$ cat config.mk
export PLATFORM = ihp-sg13g2
export DESIGN_NAME = fios_mm_sched
export DESIGN_NICKNAME = d
export VERILOG_FILES = /design/src/rtl/fios_sched_pkg.sv /design/src/rtl/fios_rr_arb.sv /design/src/rtl/fios_mm_sched.sv
export SDC_FILE = /design/constraint.sdc
export NUM_CORES = 1
export LEC_CHECK = 0
export BUFFER_PORTS_ARGS = -buffer_cell sg13g2_buf_2
export CAP_MARGIN = 20
export CORE_UTILIZATION = 35
export CTS_CLUSTER_SIZE = 7
export DETAILED_ROUTE_END_ITERATION = 7
export GPL_TIMING_DRIVEN = 0
export PLACE_DENSITY = 0.51
export SKIP_CTS_REPAIR_TIMING = 1
export SYNTH_ARGS = -nofsm -noshare
export SYNTH_HDL_FRONTEND = slang
export SYNTH_SLANG_ARGS = --single-unit
$ cat constraint.sdc
create_clock -name clock_i -period 1.3 [get_ports clock_i]
set_input_delay 0 -clock clock_i [delete_from_list [all_inputs] [get_ports clock_i]]
set_output_delay 0 -clock clock_i [all_outputs]
set_load 0.05 [all_outputs]
$ cat src/rtl/fios_sched_pkg.sv
// rtl/fios_sched_pkg.sv - shared word width, FSM state and requester-id types for the FIOS scheduler
package fios_sched_pkg;

  localparam int WORD_W = 17;

  typedef enum logic [1:0] {
    IDLE  = 2'd0,
    LOAD  = 2'd1,
    START = 2'd2,
    RUN   = 2'd3
  } state_t;

  typedef logic req_id_t;

endpackage

$ cat src/rtl/fios_rr_arb.sv
// rtl/fios_rr_arb.sv - 2-way round-robin arbiter; pointer moves past the served requester on update
module fios_rr_arb
  import fios_sched_pkg::*;
(
  input  logic       clock_i,
  input  logic       reset_i,
  input  logic [1:0] req,
  input  logic       update,
  input  req_id_t    served,
  output logic       any,
  output req_id_t    gnt_id
);

  req_id_t prio;

  always_comb begin
    any    = |req;
    gnt_id = (req == 2'b11) ? prio : req[1];
  end

  always_ff @(posedge clock_i or negedge reset_i) begin
    if (!reset_i) begin
      prio <= 1'b0;
    end else if (update) begin
      prio <= ~served;
    end
  end

endmodule

$ cat src/rtl/fios_mm_sched.sv
// rtl/fios_mm_sched.sv - job scheduler feeding operand words to a FIOS Montgomery multiplier
// Optional watchdog on the RUN state is built when FIOS_SCHED_WDOG_EN is defined.
module fios_mm_sched
  import fios_sched_pkg::*;
#(
  parameter int S           = 8,
  parameter int TIMEOUT_CYC = 4096
) (
  input  logic              clock_i,
  input  logic              reset_i,
  input  logic [1:0]        req_i,
  output logic [1:0]        gnt_o,
  input  logic              ld_valid_i,
  output logic              ld_ready_o,
  input  logic [WORD_W-1:0] ld_b_i,
  input  logic [WORD_W-1:0] ld_p_i,
  output logic              mm_start_o,
  input  logic              b_fetch_i,
  input  logic              p_fetch_i,
  output logic [WORD_W-1:0] b_o,
  output logic [WORD_W-1:0] p_o,
  input  logic              res_push_i,
  input  logic [WORD_W-1:0] res_i,
  input  logic              done_i,
  output logic              res_valid_o,
  output logic [WORD_W-1:0] res_data_o,
  output logic              res_id_o,
  output logic              res_last_o,
  output logic              busy_o,
  output logic              err_o
);

  localparam int IW = (S > 1) ? $clog2(S) : 1;
  localparam int CW = $clog2(S + 1);
  localparam logic [IW-1:0] IDX_LAST = IW'(S - 1);
  localparam logic [CW-1:0] CNT_LAST = CW'(S - 1);
  localparam logic [CW-1:0] CNT_FULL = CW'(S);

  state_t            state_q, state_d;
  logic [1:0]        gnt_q;
  req_id_t           id_q;
  logic [WORD_W-1:0] b_buf [S];
  logic [WORD_W-1:0] p_buf [S];
  logic [IW-1:0]     ld_idx, b_idx, p_idx;
  logic [CW-1:0]     push_cnt;
  logic              arb_any, arb_upd;
  req_id_t           arb_id;
  logic              beat, in_run, timeout, stray;

  assign ld_ready_o = (state_q == LOAD);
  assign mm_start_o = (state_q == START);
  assign busy_o     = (state_q != IDLE);
  assign gnt_o      = gnt_q;
  assign b_o        = b_buf[b_idx];
  assign p_o        = p_buf[p_idx];
  assign beat       = ld_valid_i && ld_ready_o;
  assign in_run     = (state_q == RUN);
  assign stray      = !in_run && (b_fetch_i || p_fetch_i || res_push_i || done_i);

  fios_rr_arb u_arb (
    .clock_i (clock_i),
    .reset_i (reset_i),
    .req     (req_i),
    .update  (arb_upd),
    .served  (id_q),
    .any     (arb_any),
    .gnt_id  (arb_id)
  );

`ifdef FIOS_SCHED_WDOG_EN
  localparam int TW = $clog2(TIMEOUT_CYC + 1);
  logic [TW-1:0] wd_cnt;

  // START counts as the first watched cycle, so IDLE is reached TIMEOUT_CYC cycles after START
  always_ff @(posedge clock_i or negedge reset_i) begin
    if (!reset_i) begin
      wd_cnt <= '0;
    end else if (state_q == START) begin
      wd_cnt <= TW'(1);
    end else if (in_run) begin
      wd_cnt <= wd_cnt + 1'b1;
    end
  end

  assign timeout = in_run && !done_i && (wd_cnt == TW'(TIMEOUT_CYC - 1));
`else
  assign timeout = 1'b0;
`endif

  always_comb begin
    state_d = state_q;
    arb_upd = 1'b0;
    case (state_q)
      IDLE:    if (arb_any) state_d = LOAD;
      LOAD:    if (beat && (ld_idx == IDX_LAST)) state_d = START;
      START:   state_d = RUN;
      RUN: begin
        if (done_i || timeout) begin
          state_d = IDLE;
          arb_upd = 1'b1;
        end
      end
      default: state_d = IDLE;
    endcase
  end

  always_ff @(posedge clock_i or negedge reset_i) begin
    if (!reset_i) begin
      state_q <= IDLE;
    end else begin
      state_q <= state_d;
    end
  end

  // Operand storage is intentionally not reset; it is fully rewritten by every job
  always_ff @(posedge clock_i) begin
    if (beat) begin
      b_buf[ld_idx] <= ld_b_i;
      p_buf[ld_idx] <= ld_p_i;
    end
  end

  always_ff @(posedge clock_i or negedge reset_i) begin
    if (!reset_i) begin
      gnt_q       <= 2'b00;
      id_q        <= 1'b0;
      ld_idx      <= '0;
      b_idx       <= '0;
      p_idx       <= '0;
      push_cnt    <= '0;
      res_valid_o <= 1'b0;
      res_data_o  <= '0;
      res_id_o    <= 1'b0;
      res_last_o  <= 1'b0;
      err_o       <= 1'b0;
    end else begin
      if (state_q == IDLE && arb_any) begin
        gnt_q  <= {arb_id, ~arb_id};
        id_q   <= arb_id;
        ld_idx <= '0;
      end
      if (in_run && state_d == IDLE) begin
        gnt_q <= 2'b00;
      end
      if (beat) begin
        ld_idx <= (ld_idx == IDX_LAST) ? '0 : ld_idx + 1'b1;
      end
      if (state_q == START) begin
        b_idx    <= '0;
        p_idx    <= '0;
        push_cnt <= '0;
      end
      if (in_run && b_fetch_i) begin
        b_idx <= (b_idx == IDX_LAST) ? '0 : b_idx + 1'b1;
      end
      if (in_run && p_fetch_i) begin
        p_idx <= (p_idx == IDX_LAST) ? '0 : p_idx + 1'b1;
      end

      res_valid_o <= in_run && res_push_i;
      res_last_o  <= in_run && res_push_i && (push_cnt == CNT_LAST);
      if (in_run && res_push_i) begin
        res_data_o <= res_i;
        res_id_o   <= id_q;
        // Saturate so any overflow push keeps being flagged
        if (push_cnt != CNT_FULL) push_cnt <= push_cnt + 1'b1;
      end

      if (stray || timeout || (in_run && res_push_i && push_cnt == CNT_FULL)) begin
        err_o <= 1'b1;
      end
    end
  end

endmodule

$ cat ihp-sg13g2_excerpts/config.mk
# Some lines of ihp-sg13g2/config.mk
# A value set with ?= is a default, which the design's own settings replace.
export DONT_USE_CELLS += \
sg13g2_lgcp_1 \
sg13g2_sighold \
sg13g2_slgcp_1 \
sg13g2_dfrbp_2
export MIN_ROUTING_LAYER    ?= Metal2
export MAX_ROUTING_LAYER    ?= Metal5
$ cat ihp-sg13g2_excerpts/tech.lef
# Some lines of ihp-sg13g2/lef/sg13g2_tech.lef
LAYER Metal2
  TYPE ROUTING ;
  DIRECTION VERTICAL ;
  PITCH 0.48 ;
  WIDTH 0.20 ;
END Metal2
LAYER Metal3
  TYPE ROUTING ;
  DIRECTION HORIZONTAL ;
  PITCH 0.42 ;
  WIDTH 0.20 ;
END Metal3
LAYER Metal4
  TYPE ROUTING ;
  DIRECTION VERTICAL ;
  PITCH 0.48 ;
  WIDTH 0.20 ;
END Metal4
LAYER Metal5
  TYPE ROUTING ;
  DIRECTION HORIZONTAL ;
  PITCH 0.42 ;
  WIDTH 0.20 ;
END Metal5
# Some lines of ihp-sg13g2/lef/sg13g2_stdcell.lef
SITE CoreSite
  CLASS CORE ;
  SIZE 0.48 BY 3.78 ;
END CoreSite
$ cat ihp-sg13g2_excerpts/setRC.tcl
# Some lines of ihp-sg13g2/setRC.tcl
# Resistance in kohm and capacitance in pF, per um of wire. Final timing uses extracted values instead.
set_layer_rc -layer Metal2 -resistance 2.53519E-03 -capacitance 1.69121E-04
set_layer_rc -layer Metal3 -resistance 1.54329E-03 -capacitance 1.82832E-04
set_layer_rc -layer Metal4 -resistance 6.31424E-04 -capacitance 1.66454E-04
set_layer_rc -layer Metal5 -resistance 6.84051E-04 -capacitance 8.57431E-05
set_wire_rc -signal -resistance 2.07259E-03 -capacitance 1.73072E-04
set_wire_rc -clock -resistance 2.48603E-03 -capacitance 1.44812E-04
$ cat ihp-sg13g2_excerpts/cells.lib
/* An excerpt, not the whole library; the values are those that the flow read. It holds, for a
   selection of cell families, the type with the most total area after synthesis (run 1). It also
   covers part of the worst setup path after layout (run 1). Delay tables are given for some arcs of
   that path. Where several tables fit an arc's edges, the slowest sets its delay; tables that set
   no delay on this path are left out. Other cells, attributes and tables are omitted. */
/* ihp-sg13g2/lib/sg13g2_stdcell_typ_1p20V_25C.lib */
library (sg13g2_stdcell_typ_1p20V_25C) {
  delay_model : table_lookup;
  capacitive_load_unit (1,pf);
  leakage_power_unit : "1pW";
  time_unit : "1ns";
  voltage_unit : "1V";
  nom_temperature : 25;
  nom_voltage : 1.2;
  operating_conditions (sg13g2_stdcell_typ_1p20V_25C) {
    process : 1;
    temperature : 25;
    voltage : 1.2;
  }
  lu_table_template (TIMING_DELAY_7x7ds1) {
    variable_1 : input_net_transition;
    variable_2 : total_output_net_capacitance;
  }
  cell (sg13g2_buf_16) {
    area : 45.36;
    pin (X) {
      direction : "output";
      function : "A";
      max_capacitance : 4.8;
      timing () {
        related_pin : "A";
        timing_sense : positive_unate;
        timing_type : combinational;
        cell_rise (TIMING_DELAY_7x7ds1) {
          index_1 ("0.0186, 0.0966, 0.174, 0.3294, 0.6408, 1.263, 2.5074");
          index_2 ("0.001, 0.3744, 0.624, 1.0368, 1.728, 2.88, 4.8");
          values ( \
            "0.0559696, 0.129942, 0.174003, 0.246122, 0.366899, 0.567565, 0.901839", \
            "0.09361, 0.168776, 0.212744, 0.284899, 0.405533, 0.606663, 0.940961", \
            "0.118026, 0.195208, 0.238981, 0.311206, 0.431669, 0.632459, 0.966917", \
            "0.153532, 0.234971, 0.278392, 0.350112, 0.470125, 0.670778, 1.00496", \
            "0.20233, 0.294003, 0.336776, 0.408536, 0.527923, 0.72739, 1.06152", \
            "0.267844, 0.375442, 0.419163, 0.490642, 0.60992, 0.808407, 1.14129", \
            "0.357741, 0.487835, 0.534002, 0.609052, 0.728364, 0.926306, 1.25873" \
          );
        }
      }
    }
    pin (A) {
      direction : "input";
      capacitance : 0.0170499;
    }
  }
  cell (sg13g2_buf_8) {
    area : 23.5872;
    cell_leakage_power : 692.69;
    pin (X) {
      direction : "output";
      function : "A";
      max_capacitance : 2.4;
    }
    pin (A) {
      direction : "input";
      capacitance : 0.00856578;
    }
  }
  cell (sg13g2_dfrbpq_1) {
    area : 48.9888;
    cell_leakage_power : 510.516;
    pin (Q) {
      direction : "output";
      function : "IQ";
      max_capacitance : 0.3;
      timing () {
        related_pin : "CLK";
        timing_sense : non_unate;
        timing_type : rising_edge;
        cell_rise (TIMING_DELAY_7x7ds1) {
          index_1 ("0.0186, 0.0966, 0.174, 0.3294, 0.6408, 1.263, 2.5074");
          index_2 ("0.001, 0.0234, 0.039, 0.0648, 0.108, 0.18, 0.3");
          values ( \
            "0.156312, 0.221556, 0.264872, 0.336742, 0.456284, 0.655461, 0.98727", \
            "0.193883, 0.259702, 0.303134, 0.374646, 0.494267, 0.693571, 1.02603", \
            "0.219552, 0.28525, 0.328671, 0.400172, 0.519756, 0.718981, 1.05283", \
            "0.258003, 0.323679, 0.367198, 0.438686, 0.558207, 0.75734, 1.0894", \
            "0.313349, 0.378983, 0.422406, 0.494019, 0.613563, 0.812697, 1.14462", \
            "0.389671, 0.455303, 0.498808, 0.570266, 0.689911, 0.889149, 1.22102", \
            "0.492522, 0.55849, 0.601935, 0.673454, 0.793027, 0.992345, 1.32417" \
          );
        }
      }
    }
    pin (CLK) {
      direction : "input";
      capacitance : 0.00276968;
    }
    pin (D) {
      direction : "input";
      capacitance : 0.00141962;
    }
    pin (RESET_B) {
      direction : "input";
      capacitance : 0.00508666;
    }
    ff (IQ,IQN) {
      clear : "RESET_B'";
      clocked_on : "CLK";
      next_state : "D";
    }
  }
  cell (sg13g2_mux2_1) {
    area : 18.144;
    cell_leakage_power : 246.339;
    pin (X) {
      direction : "output";
      function : "(!S*A0)+(S*A1)";
      max_capacitance : 0.3;
    }
    pin (A0) {
      direction : "input";
      capacitance : 0.00278055;
    }
    pin (A1) {
      direction : "input";
      capacitance : 0.00288461;
    }
    pin (S) {
      direction : "input";
      capacitance : 0.00505031;
    }
  }
  cell (sg13g2_mux4_1) {
    area : 38.1024;
    pin (X) {
      direction : "output";
      function : "(A0*(!S0*!S1))+(A1*(S0*!S1))+(A2*(!S0*S1))+(A3*(S0*S1))";
      max_capacitance : 0.3;
      timing () {
        related_pin : "S0";
        timing_sense : negative_unate;
        timing_type : combinational;
        when : "(A2 * !A3 * S1)";
        cell_fall (TIMING_DELAY_7x7ds1) {
          index_1 ("0.0186, 0.0966, 0.174, 0.3294, 0.6408, 1.263, 2.5074");
          index_2 ("0.001, 0.0234, 0.039, 0.0648, 0.108, 0.18, 0.3");
          values ( \
            "0.194835, 0.275779, 0.316005, 0.376246, 0.473544, 0.633285, 0.898353", \
            "0.234428, 0.315231, 0.355565, 0.416041, 0.513167, 0.672991, 0.938279", \
            "0.259685, 0.3404, 0.380296, 0.440952, 0.538142, 0.697789, 0.963171", \
            "0.296848, 0.377372, 0.417106, 0.477745, 0.574825, 0.734406, 0.999884", \
            "0.352369, 0.433161, 0.472763, 0.533236, 0.630368, 0.789764, 1.05485", \
            "0.432988, 0.514317, 0.554269, 0.61458, 0.711835, 0.871289, 1.13639", \
            "0.545097, 0.628162, 0.66899, 0.729649, 0.827378, 0.987331, 1.25271" \
          );
        }
      }
    }
    pin (A0) {
      direction : "input";
      capacitance : 0.0027824;
    }
    pin (A1) {
      direction : "input";
      capacitance : 0.00275974;
    }
    pin (A2) {
      direction : "input";
      capacitance : 0.00278105;
    }
    pin (A3) {
      direction : "input";
      capacitance : 0.00284281;
    }
    pin (S0) {
      direction : "input";
      capacitance : 0.00824878;
    }
    pin (S1) {
      direction : "input";
      capacitance : 0.00501805;
    }
  }
}
Cells and area after synthesis (run 1), for the excerpt's cell types
Cells by type
  dfrbpq_1: number 312, area of all instances 15284.5 um2
  mux2_1: number 326, area of all instances 5914.9 um2
  mux4_1: number 68, area of all instances 2591.0 um2
  buf_8: number 26, area of all instances 613.3 um2
  buf_16: number 3, area of all instances 136.1 um2
  other types (27): number 169, area of all instances 1445.8 um2
  total: number 904, area of all instances 25985.6 um2

Worst setup path after layout (run 1), arc by arc
Loads are pin plus wire capacitance. Wire resistance can move a delay away from a plain table lookup.
Launch
  path type: flip-flop to output port
  clock arrival at the launching flip-flop: 0.3277 ns
Arcs
  dfrbpq_1: timing arc CLK -> Q, edges rise -> rise, wire delay to the input 0.0000 ns, input transition 0.0249 ns, load capacitance 0.0104 pF, cell delay 0.1865 ns, arrival at the output 0.5142 ns
  buf_8: timing arc A -> X, edges rise -> rise, wire delay to the input 0.0002 ns, input transition 0.0514 ns, load capacitance 0.0376 pF, cell delay 0.0859 ns, arrival at the output 0.6003 ns
  buf_1: timing arc A -> X, edges rise -> rise, wire delay to the input 0.0001 ns, input transition 0.0323 ns, load capacitance 0.0098 pF, cell delay 0.0812 ns, arrival at the output 0.6816 ns
  buf_8: timing arc A -> X, edges rise -> rise, wire delay to the input 0.0001 ns, input transition 0.0484 ns, load capacitance 0.0289 pF, cell delay 0.0811 ns, arrival at the output 0.7629 ns
  buf_16: timing arc A -> X, edges rise -> rise, wire delay to the input 0.0006 ns, input transition 0.0284 ns, load capacitance 0.1113 pF, cell delay 0.0808 ns, arrival at the output 0.8443 ns
  mux4_1: timing arc S0 -> X, edges rise -> fall, wire delay to the input 0.0032 ns, input transition 0.0406 ns, load capacitance 0.0070 pF, cell delay 0.2276 ns, arrival at the output 1.0751 ns
  mux2_2: timing arc A1 -> X, edges fall -> fall, wire delay to the input 0.0001 ns, input transition 0.0489 ns, load capacitance 0.0159 pF, cell delay 0.1588 ns, arrival at the output 1.2339 ns
  buf_8: timing arc A -> X, edges fall -> fall, wire delay to the input 0.0003 ns, input transition 0.0544 ns, load capacitance 0.0525 pF, cell delay 0.0980 ns, arrival at the output 1.3322 ns
End of the path
  arrival time: 1.3329 ns
  required time: 1.3000 ns
  setup slack: -0.0329 ns

==> results by group, run 1 <==
Drt
  • Avg WL per Cell: 35.0 µm
  • 1st-pass router iterations: 4
  • Vias per cell: 5.65
  • DR DRC count: 0
  • Starting DRT DRC Count: 286
  • Overall routed net length: ~52000 µm
  • DRT antenna net count: 0
  • DR vias: ~8400

CTS
  • TritonCTS buffer count: 54
  • Root Driver: buf_8
  • Clock Tree Buf Depth: 3
  • # H-tree levels: 3
  • Clock tree from TritonCTS: done
  • Worst skew pair latency: 0.33 ns
  • Clock sink count: between 300 and 400
  • Clock Pin Slew Worst Setup and Hold Paths: about 0.03 ns

Timing
  • Final period utilization: 1.03
  • RSZ-0062 raised after global routing: true
  • Final setup viols: 13
  • Final min period: 1.33 ns
  • Max-fanout violation count: 0
  • Worst-case clock skew: slightly below 0.01 ns
  • Setup TNS: -0.225 ns
  • Slew Limit Headroom: 0.889
  • Slew Viols, Final: 0
  • Worst-margin pin slew: about 0.28 ns
  • Final hold vios: 0
  • Worst setup margin: -0.0329 ns
  • Fmax: between 700 and 800 MHz

Setup path
  • CP Max Fanout: 8
  • Nature of the critical path endpoint: output port
  • CP Data Required Time: 1.30 ns
  • Crit path DAT: 1.33 ns
  • R2r startpoint: state_q[0]$_DFF_PN0_
  • Crit Path Category: flop to output port
  • Critical Path Start: p_idx[2]$_DFFE_PN0P_
  • CP startpoint kind: flop

Power
  • Power per cell area: 1140 nW/µm²
  • Int Power: 31500 µW
  • Net Switching: 8650 µW
  • Clock share of power: 0.221
  • Combinational share of power: 0.266
  • Leakage power: 2.70 µW
  • Sequential share of power: 0.513
  • Worst VDD drop: roughly 27000 µV
  • Switch share: 0.216

Worst hold path
  • Min-delay worst type: primary input to flop
  • Min-delay src: res_i[12]

Synth
  • Syn Inst Count: 904
  • Average footprint of a synthesized cell: around 29 µm²
  • Most frequent cell after synthesis: mux2_1
  • Mapped Area: 26000 µm²
  • Yosys reg bits: 312
  • Synthesis Warnings: 1
  • Post-synthesis sequential area ratio: 0.588
  • Main synth FF type: dfrbpq_1
  • Post-synth cell types: 32
  • Top-area cell type share of the netlist area: 0.588
  • Largest cells by area after synthesis: dfrbpq_1 (59%), mux2_1 (23%), mux4_1 (10%)
  • Synth cell count leaders: mux2_1 (326), dfrbpq_1 (312), mux4_1 (68)
  • Synth area leader: dfrbpq_1

Run status
  • Run status: finished with violations
  • Failing checks: negative setup slack

Final layout
  • Non-filler cells, final: 1486
  • NumNets Final: 1544
  • # diodes: 0
  • Area delta synth->final: 36.0%
  • Fin util: 0.484
  • Share of cells above drive strength 1: 0.192

GRT
  • Global-route wire length before repair: about 74000 µm
  • Largest net degree at the start of global routing: 9
  • Gr ovfl total: 0
  • Initial antenna violation count: 0
  • Vias in the first global route: 9050
  • Total Routing Usage GR: 0.0705

Placement
  • Pre-CTS setup slack: -0.809 ns
  • Port Buf Inserts: 84
  • DP Cell Count: 1316
  • Post-DP HPWL: 37200 µm
  • GPL Wtd Cong: 0.467

Die
  • Top-level I/O count: between 100 and 150
  • Die height: approximately 300 µm
  • Core box area: 73000 µm²
  • Tap cells: 0
  • Die X: roughly 310 µm
  • Die area: 94500 µm²
  • Effective utilization at floorplan: 0.356
  • Rows: 71

Run
  • Max cap viols: 0
[registers in the layout, indices dropped and copies added, names as in the netlist, 2 cells and up]
signal      flops
ld_idx          3
res_data_o     17
gnt_o           2
push_cnt        4
state_q         2
p_buf         136
p_idx           3
b_idx           3
b_buf         136
[cell usage in the layout, fill, tap and decap left out, drive strengths merged]
master	Yosys	layout
nor3	2	2
or3	4	4
buf	97	349
dlygate4sd3	0	59
nand3b	2	2
nand2b	9	9
or2	1	1
mux4	68	68
mux2	326	326
nand3	14	14
nand4	1	1
nor2b	5	5
nor4	1	1
or4	1	1
a21o	1	1
a221oi	1	1
a22oi	6	6
o21ai	10	10
nor2	10	10
and2	2	2
nand2	15	15
tiehi	1	272
dfrbpq	312	312
inv	12	12
a21oi	3	3
[power by group through the flow]
stage,Clock (µW),Combinational [µW],Sequential [µW]
after floorplan,0,6520,20600
after CTS,9000,9060,20600
after global routing,9380,11400,20900
final,8880,10700,20600
after detailed placement,0,8980,20700
after global placement,0,8730,20600
[layer usage]
metal   part of all wire  wire length [µm]  track usage  up-vias
Metal1                 -                 -            -     4520
Metal2              0.52             27000        0.162     3815
Metal3              0.47             24300        0.122       65
Metal4             0.012               630     0.000808        2
Metal5           0.00033                17            0        -
[cell type report]
cell class                 instances  area [µm²]
fill                            3894       37700
clock buffer                      58        2410
buffer                            92        1570
multi-input combinational        482        9370
sequential                       312       15300
timing repair buffer             258        4640
inverter                          12        67.1
tie                              272        1970
[critical path, cell delays in order, from the launching register on]
cell,delay [ns]
dfrbpq_1,0.19
buf_8,0.09
buf_1,0.08
buf_8,0.08
buf_16,0.08
mux4_1,0.23
mux2_2,0.16
buf_8,0.10
[logic make-up after synthesis]
group,Yosys count,synth area share
simple gates,67,0.0234
other cells,1,0.000279
mux,394,0.327
buf+inv,109,0.0527
flops,312,0.588
compound gates,21,0.00809
[through the flow]
stage               total power, µW  hold slack, ns  area, µm²
finish                        40100           0.225      35300
global route                  41700           0.175      35300
floorplan                     27200          0.0970      28000
CTS                           38700          -0.185      31500
detailed placement            29700           0.190      29100
global placement              29400           0.194      28700
[final timing paths]
kind	slack, ns	endpoint	depth (start not counted)
max in group asynchronous	0.31	b_idx[1]$_DFFE_PN0P_	5
setup / recovery	-0.03	p_o[0]	7
hold / removal	0.22	res_data_o[12]$_DFFE_PN0P_	3
hold reg to reg	0.28	u_arb.prio$_DFFE_PN0P_	1
min in group asynchronous	0.38	u_arb.prio$_DFFE_PN0P_	3
setup reg to reg	0.02	b_buf[1][5]$_DFFE_PP_	10
No activity file was read; power rests on OpenSTA's default activity.
==> inputs of run 2 (changes only) <==
--- a/config.mk
+++ b/config.mk
@@ -7,11 +7,12 @@
 export LEC_CHECK = 0
 export BUFFER_PORTS_ARGS = -buffer_cell sg13g2_buf_2
 export CAP_MARGIN = 20
-export CORE_UTILIZATION = 35
+export CORE_ASPECT_RATIO = 0.9
+export CORE_UTILIZATION = 59
 export CTS_CLUSTER_SIZE = 7
 export DETAILED_ROUTE_END_ITERATION = 7
 export GPL_TIMING_DRIVEN = 0
-export PLACE_DENSITY = 0.51
+export PLACE_DENSITY = 0.8
 export SKIP_CTS_REPAIR_TIMING = 1
 export SYNTH_ARGS = -nofsm -noshare
 export SYNTH_HDL_FRONTEND = slang
==> results by group, run 2 (synthesis gave the netlist of run 1 again) <==
Setup path
  • R2R cell count: 9 (-1)
  • Nature of the critical path endpoint: output port
  • Critical Path Max Stage Delay: 0.24 ns (about the same)
  • R2r startpoint: state_q[0]$_DFF_PN0_
  • CP Max Fanout: 3 (-5)
  • CP Data Required Time: 1.30 ns (about the same)
  • Crit path cell chain: buf_8 > buf_16 > buf_16 > buf_4 > mux4_1 > mux2_2 > buf_8
  • Crit Path Category: flop to output port
  • CP endpoint: b_o[16]
  • Critical Path Start: b_idx[0]$_DFFE_PN0P_
  • CP startpoint kind: flop
  • Worst R2R End: p_buf[6][8]$_DFFE_PP_
  • Worst path slowest cell: mux4_1
  • Crit path DAT: 1.33 ns (about the same)
  • Reg2reg setup slack: -0.03 ns (-0.05 ns)

Die
  • Top-level I/O count: 120 (unchanged)
  • Effective utilization at floorplan: 0.599 (+0.243)
  • Core box area: 43400 µm² (-41%)
  • Die area: 60000 µm² (-37%)
  • Die height: 234 µm (-24%)
  • Rows: 52 (-27%)
  • Die X: 256 µm (-17%)
  • Tap cells: 0 (unchanged)

Run status
  • Failing checks: negative setup slack
  • Run status: finished with violations

Final layout
  • Commonest cells after routing, fill and taps aside: mux2_1 (323), dfrbpq_1 (305), tiehi (272)
  • Most common cell after layout, fill and taps aside: mux2_1
  • Fill count: 1322 (-66%)
  • Share of cells above drive strength 1: 0.188 (-0.00408)
  • NumNets Final: 1523 (-1.4%)
  • Area delta synth->final: 33.6%
  • Non-filler cells, final: 1465 (-1.4%)
  • Top flop regs: b_buf: 136 flops, p_buf: 136 flops, res_data_o: 17 flops
  • # diodes: 0 (unchanged)

Timing
  • Max-fanout violation count: 0 (unchanged)
  • Final min period: 1.33 ns (-0.00150 ns)
  • Worst-case clock skew: 0.00656 ns (-0.00320 ns)
  • Fmax: 751 MHz (+0.11%)
  • Slew Limit Headroom: 0.888 (-0.000946)
  • Worst setup margin: -0.0314 ns (+0.00150 ns)
  • Final period utilization: 1.02 (-0.00115)
  • Slew Viols, Final: 0 (unchanged)
  • Worst-margin pin slew: 0.281 ns (+0.00237 ns)
  • RSZ-0062 raised after global routing: true
  • Final hold vios: 0 (unchanged)
  • Final setup viols: 51 (+38)

Drt
  • DR DRC count: 0 (unchanged)
  • Starting DRT DRC Count: 441 (+54%)
  • Avg WL per Cell: 34.7 µm (-0.64%)
  • DRT antenna net count: 0 (unchanged)
  • Overall routed net length: 50900 µm (-2.0%)
  • 1st-pass router iterations: 4 (unchanged)
  • Vias per cell: 6.04 (+6.9%)
  • DR vias: 8852 (+5.4%)

Worst hold path
  • Min-delay worst type: primary input to async pin

GRT
  • Initial antenna violation count: 0 (unchanged)
  • Largest net degree at the start of global routing: 9 (unchanged)
  • Global-route wire length before repair: 69100 µm (-6.5%)
  • Total Routing Usage GR: 0.101 (+0.0306)
  • Vias in the first global route: 8979 (-0.78%)
  • Gr ovfl total: 0 (unchanged)

Placement
  • Port Buf Inserts: 84 (unchanged)
  • Post-DP HPWL: 34000 µm (-8.5%)
  • Pre-CTS setup slack: -0.700 ns (+0.109 ns)
  • DP Cell Count: 1316 (unchanged)
  • GPL Wtd Cong: 0.469 (+0.41%)

CTS
  • Clock Pin Slew Worst Setup and Hold Paths: 0.03 ns (about the same)
  • Clock Tree Buf Depth: 3 (unchanged)
  • Root Driver: buf_8
  • # H-tree levels: 3 (unchanged)
  • TritonCTS buffer count: 54 (unchanged)
  • Clock tree from TritonCTS: done
  • Clock sink count: 312 (unchanged)
  • Worst skew pair latency: 0.32 ns (about the same)

Power
  • Worst VDD drop: 9130 µV (-66%)
  • Leakage power: 0.929 µW (-66%)
  • Power per cell area: 1150 nW/µm² (+1.1%)

Run
  • Max cap viols: 0 (unchanged)
## run 2: cell count changes in the layout (fill, tap and decap cells not counted), sizes merged
| cell | previous run | this run |
|---|---|---|
| buf | 349 | 329 |
| dlygate4sd3 | 59 | 58 |
## run 2: per-layer routing
layer   global-route usage  vias up  wire length, µm
Metal5                   0        -                3
Metal1                   -     4478                -
Metal4             0.00130        2             1350
Metal3               0.170      181            22800
Metal2               0.240     4191            26700
## run 2: per-stage QoR
step | instance area (µm²) | power [µW] | TNS (ns) | utilization | hold slack, ns
after floorplan | 28000 | 27200 | 0 | - | 0.0970
after global placement | 28700 | 29100 | -1.38 | 0.662 | 0.197
after detailed placement | 29100 | 29500 | -92.43 | 0.671 | 0.194
after CTS | 31500 | 38400 | -106.63 | 0.727 | -0.145
after global routing | 34700 | 41100 | -8.13 | 0.800 | 0.00455
final | 34700 | 39800 | -0.615 | 0.800 | 0.00635
## run 2: worst min-delay path by stage
stage | to | slack, ns | depth (start not counted)
2_1_floorplan | b_idx[0]$_DFFE_PN0P_ | 0.1 | 0
3_3_place_gp | res_data_o[13]$_DFFE_PN0P_ | 0.20 | 2
3_5_place_dp | res_data_o[5]$_DFFE_PN0P_ | 0.19 | 2
4_1_cts | res_data_o[1]$_DFFE_PN0P_ | -0.15 | 2
5_1_grt | res_id_o$_DFFE_PN0P_ | 0.005 | 2
6_report | res_id_o$_DFFE_PN0P_ | 0.006 | 2
## run 2: cell type report
class / count / area, µm² / share of cell area
Tie cell: 272 / 1970 / 0.0569
Timing Repair Buffer: 238 / 3920 / 0.113
Clock buffer: 58 / 2410 / 0.0695
Inverter: 12 / 67.1 / 0.00193
Buffer: 91 / 1680 / 0.0484
Multi-Input combinational cell: 482 / 9360 / 0.270
Sequential cell: 312 / 15300 / 0.441
## run 2: critical path, delay by kind of cell (launching register included)
family,cells,cell delay (ns)
buf+inv,5,0.41
mux,2,0.40
flops,1,0.19
## run 2: power by group
group	switching, µW	total [µW]	internal (µW)
Combinational	4260	10300	6070
Clock	2900	8790	5890
Sequential	1590	20700	19100
Total	8740	39800	31100
==> inputs of run 3 (changes only) <==
--- a/config.mk
+++ b/config.mk
@@ -12,6 +12,7 @@
 export CTS_CLUSTER_SIZE = 7
 export DETAILED_ROUTE_END_ITERATION = 7
 export GPL_TIMING_DRIVEN = 0
+export MAX_ROUTING_LAYER = Metal4
 export PLACE_DENSITY = 0.8
 export SKIP_CTS_REPAIR_TIMING = 1
 export SYNTH_ARGS = -nofsm -noshare
==> results by group, run 3 (synthesis gave the netlist of run 1 again) <==
CTS
  • # H-tree levels: 3 (unchanged)
  • Clock Pin Slew Worst Setup and Hold Paths: 0.03 ns (about the same)
  • Clock Tree Buf Depth: 3 (unchanged)
  • TritonCTS buffer count: 54 (unchanged)
  • Clock tree from TritonCTS: done
  • Root Driver: buf_8
  • Worst skew pair latency: 0.32 ns (about the same)
  • Clock sink count: 312 (unchanged)

Drt
  • DRT antenna net count: 0 (unchanged)
  • Vias per cell: 5.95 (-1.5%)
  • Overall routed net length: 50600 µm (-0.65%)
  • DR vias: 8694 (-1.8%)
  • Starting DRT DRC Count: 396 (-10%)
  • 1st-pass router iterations: 4 (unchanged)
  • DR DRC count: 0 (unchanged)
  • Avg WL per Cell: 34.6 µm (-0.38%)

Setup path
  • Critical Path Start: p_idx[2]$_DFFE_PN0P_
  • Worst path slowest cell: mux4_1
  • R2r startpoint: state_q[0]$_DFF_PN0_
  • Crit path cell chain: buf_8 > buf_16 > buf_16 > buf_16 > mux4_1 > mux2_2 > buf_8
  • Crit path DAT: 1.33 ns (about the same)
  • Crit Path Category: flop to output port
  • CP Max Fanout: 8 (+5)
  • Crit path top cell by count: buf_16
  • Critical Path Max Stage Delay: 0.24 ns (about the same)
  • Crit path max-delay family: multiplexers
  • CP startpoint kind: flop
  • CP Data Required Time: 1.30 ns (about the same)
  • Nature of the critical path endpoint: output port
  • Buf+Inv Stages, Crit Path: 5 (unchanged)

Run status
  • Run status: finished with violations
  • Failing checks: negative setup slack

Final layout
  • Top flop regs: b_buf: 136 flops, p_buf: 136 flops, res_data_o: 17 flops
  • Area delta synth->final: 32.6%
  • Commonest cells after routing, fill and taps aside: mux2_1 (323), dfrbpq_1 (305), tiehi (272)
  • Non-filler cells, final: 1461 (-0.27%)
  • Share of cells above drive strength 1: 0.187 (-0.000855)
  • Most common cell after layout, fill and taps aside: mux2_1
  • # diodes: 0 (unchanged)
  • Sequential standard cell area: 15300 µm² (unchanged)
  • Fill count: 1383 (+4.6%)
  • NumNets Final: 1519 (-0.26%)
  • Multi-input gate area: 9360 µm² (unchanged)

GRT
  • Initial antenna violation count: 0 (unchanged)
  • Gr ovfl total: 0 (unchanged)
  • Global-route wire length before repair: 69300 µm (+0.25%)
  • Total Routing Usage GR: 0.140 (+0.0386)
  • Largest net degree at the start of global routing: 9 (unchanged)
  • Vias in the first global route: 9067 (+0.98%)

Power
  • Power, Total: 39800 µW (-0.23%)
  • Power per cell area: 1150 nW/µm² (+0.55%)
  • Worst VDD drop: 8910 µV (-2.5%)
  • Leakage power: 0.927 µW (-0.23%)

Die
  • Die X: 256 µm (unchanged)
  • Tap cells: 0 (unchanged)
  • Core box area: 43400 µm² (unchanged)
  • Die height: 234 µm (unchanged)
  • Top-level I/O count: 120 (unchanged)
  • Effective utilization at floorplan: 0.599 (unchanged)
  • Rows: 52 (unchanged)
  • Die area: 60000 µm² (unchanged)

Placement
  • Pre-CTS setup slack: -0.700 ns (unchanged)
  • DP Cell Count: 1316 (unchanged)
  • Post-DP HPWL: 34000 µm (unchanged)
  • Port Buf Inserts: 84 (unchanged)
  • GPL Wtd Cong: 0.577 (+23%)

Timing
  • Slew Viols, Final: 0 (unchanged)
  • Setup TNS: -0.243 ns (+0.373 ns)
  • Final min period: 1.33 ns (+0.00157 ns)
  • Final setup viols: 20 (-61%)
  • Worst-case clock skew: 0.00966 ns (+0.00310 ns)
  • Final hold vios: 0 (unchanged)
  • Final period utilization: 1.03 (+0.00121)
  • Worst-margin pin slew: 0.291 ns (+0.00922 ns)
  • RSZ-0062 raised after global routing: true
  • Max-fanout violation count: 0 (unchanged)
  • Slew Limit Headroom: 0.884 (-0.00368)
  • Worst setup margin: -0.0330 ns (-0.00157 ns)
  • Fmax: 750 MHz (-0.12%)

Worst hold path
  • Min-delay worst type: primary input to flop
  • Min-delay src: p_fetch_i

Run
  • Max cap viols: 0 (unchanged)
==> run 3: cell types whose count changed in the layout (fill, tap and decap cells not counted), sizes merged <==
| cell | change |
|---|---|
| buf | -5 |
| dlygate4sd3 | +1 |
==> run 3: path summary, 6_finish.rpt <==
check | slack, ns | cells after the start | to
setup / recovery | -0.03 | 7 | p_o[15]
hold / removal | 0.05 | 5 | p_idx[0]$_DFFE_PN0P_
setup reg to reg | -0.02 | 10 | b_buf[7][13]$_DFFE_PP_
hold reg to reg | 0.28 | 1 | res_last_o$_DFF_PN0_
max in group asynchronous | 0.40 | 5 | res_last_o$_DFF_PN0_
min in group asynchronous | 0.39 | 3 | res_id_o$_DFFE_PN0P_
==> run 3: worst min-delay path, delay by kind of cell <==
kind | cells | cell delay (ns)
compound gates | 2 | 0.15
buf+inv | 2 | 0.13
simple gates | 1 | 0.06
==> run 3: power breakdown <==
group	internal (µW)	switching, µW
logic	5990	4220
clock network	5890	2930
registers	19100	1580
total	31000	8730
==> run 3: per-layer routing <==
metal | track usage | vias up | wire length (µm)
Metal1 | - | 4465 | -
Metal2 | 0.240 | 4099 | 27000
Metal3 | 0.170 | 130 | 22600
Metal4 | 0.00130 | 0 | 987
Metal5 | - | - | 0
==> run 3: cell type report <==
class	instances	area share
Buffer	91	0.0475
Inverter	12	0.00195
Tie cell	272	0.0573
Timing Repair Buffer	234	0.107
Sequential cell	312	0.444
Multi-Input combinational cell	482	0.272
Clock buffer	58	0.0701
==> run 3: through the flow <==
step	util	hold WS [ns]	instance area [µm²]
2_1_floorplan	-	0.0970	28000
3_3_place_gp	0.662	0.197	28700
3_5_place_dp	0.671	0.194	29100
4_1_cts	0.727	-0.145	31500
5_1_grt	0.794	0.0412	34400
6_report	0.794	0.0519	34400
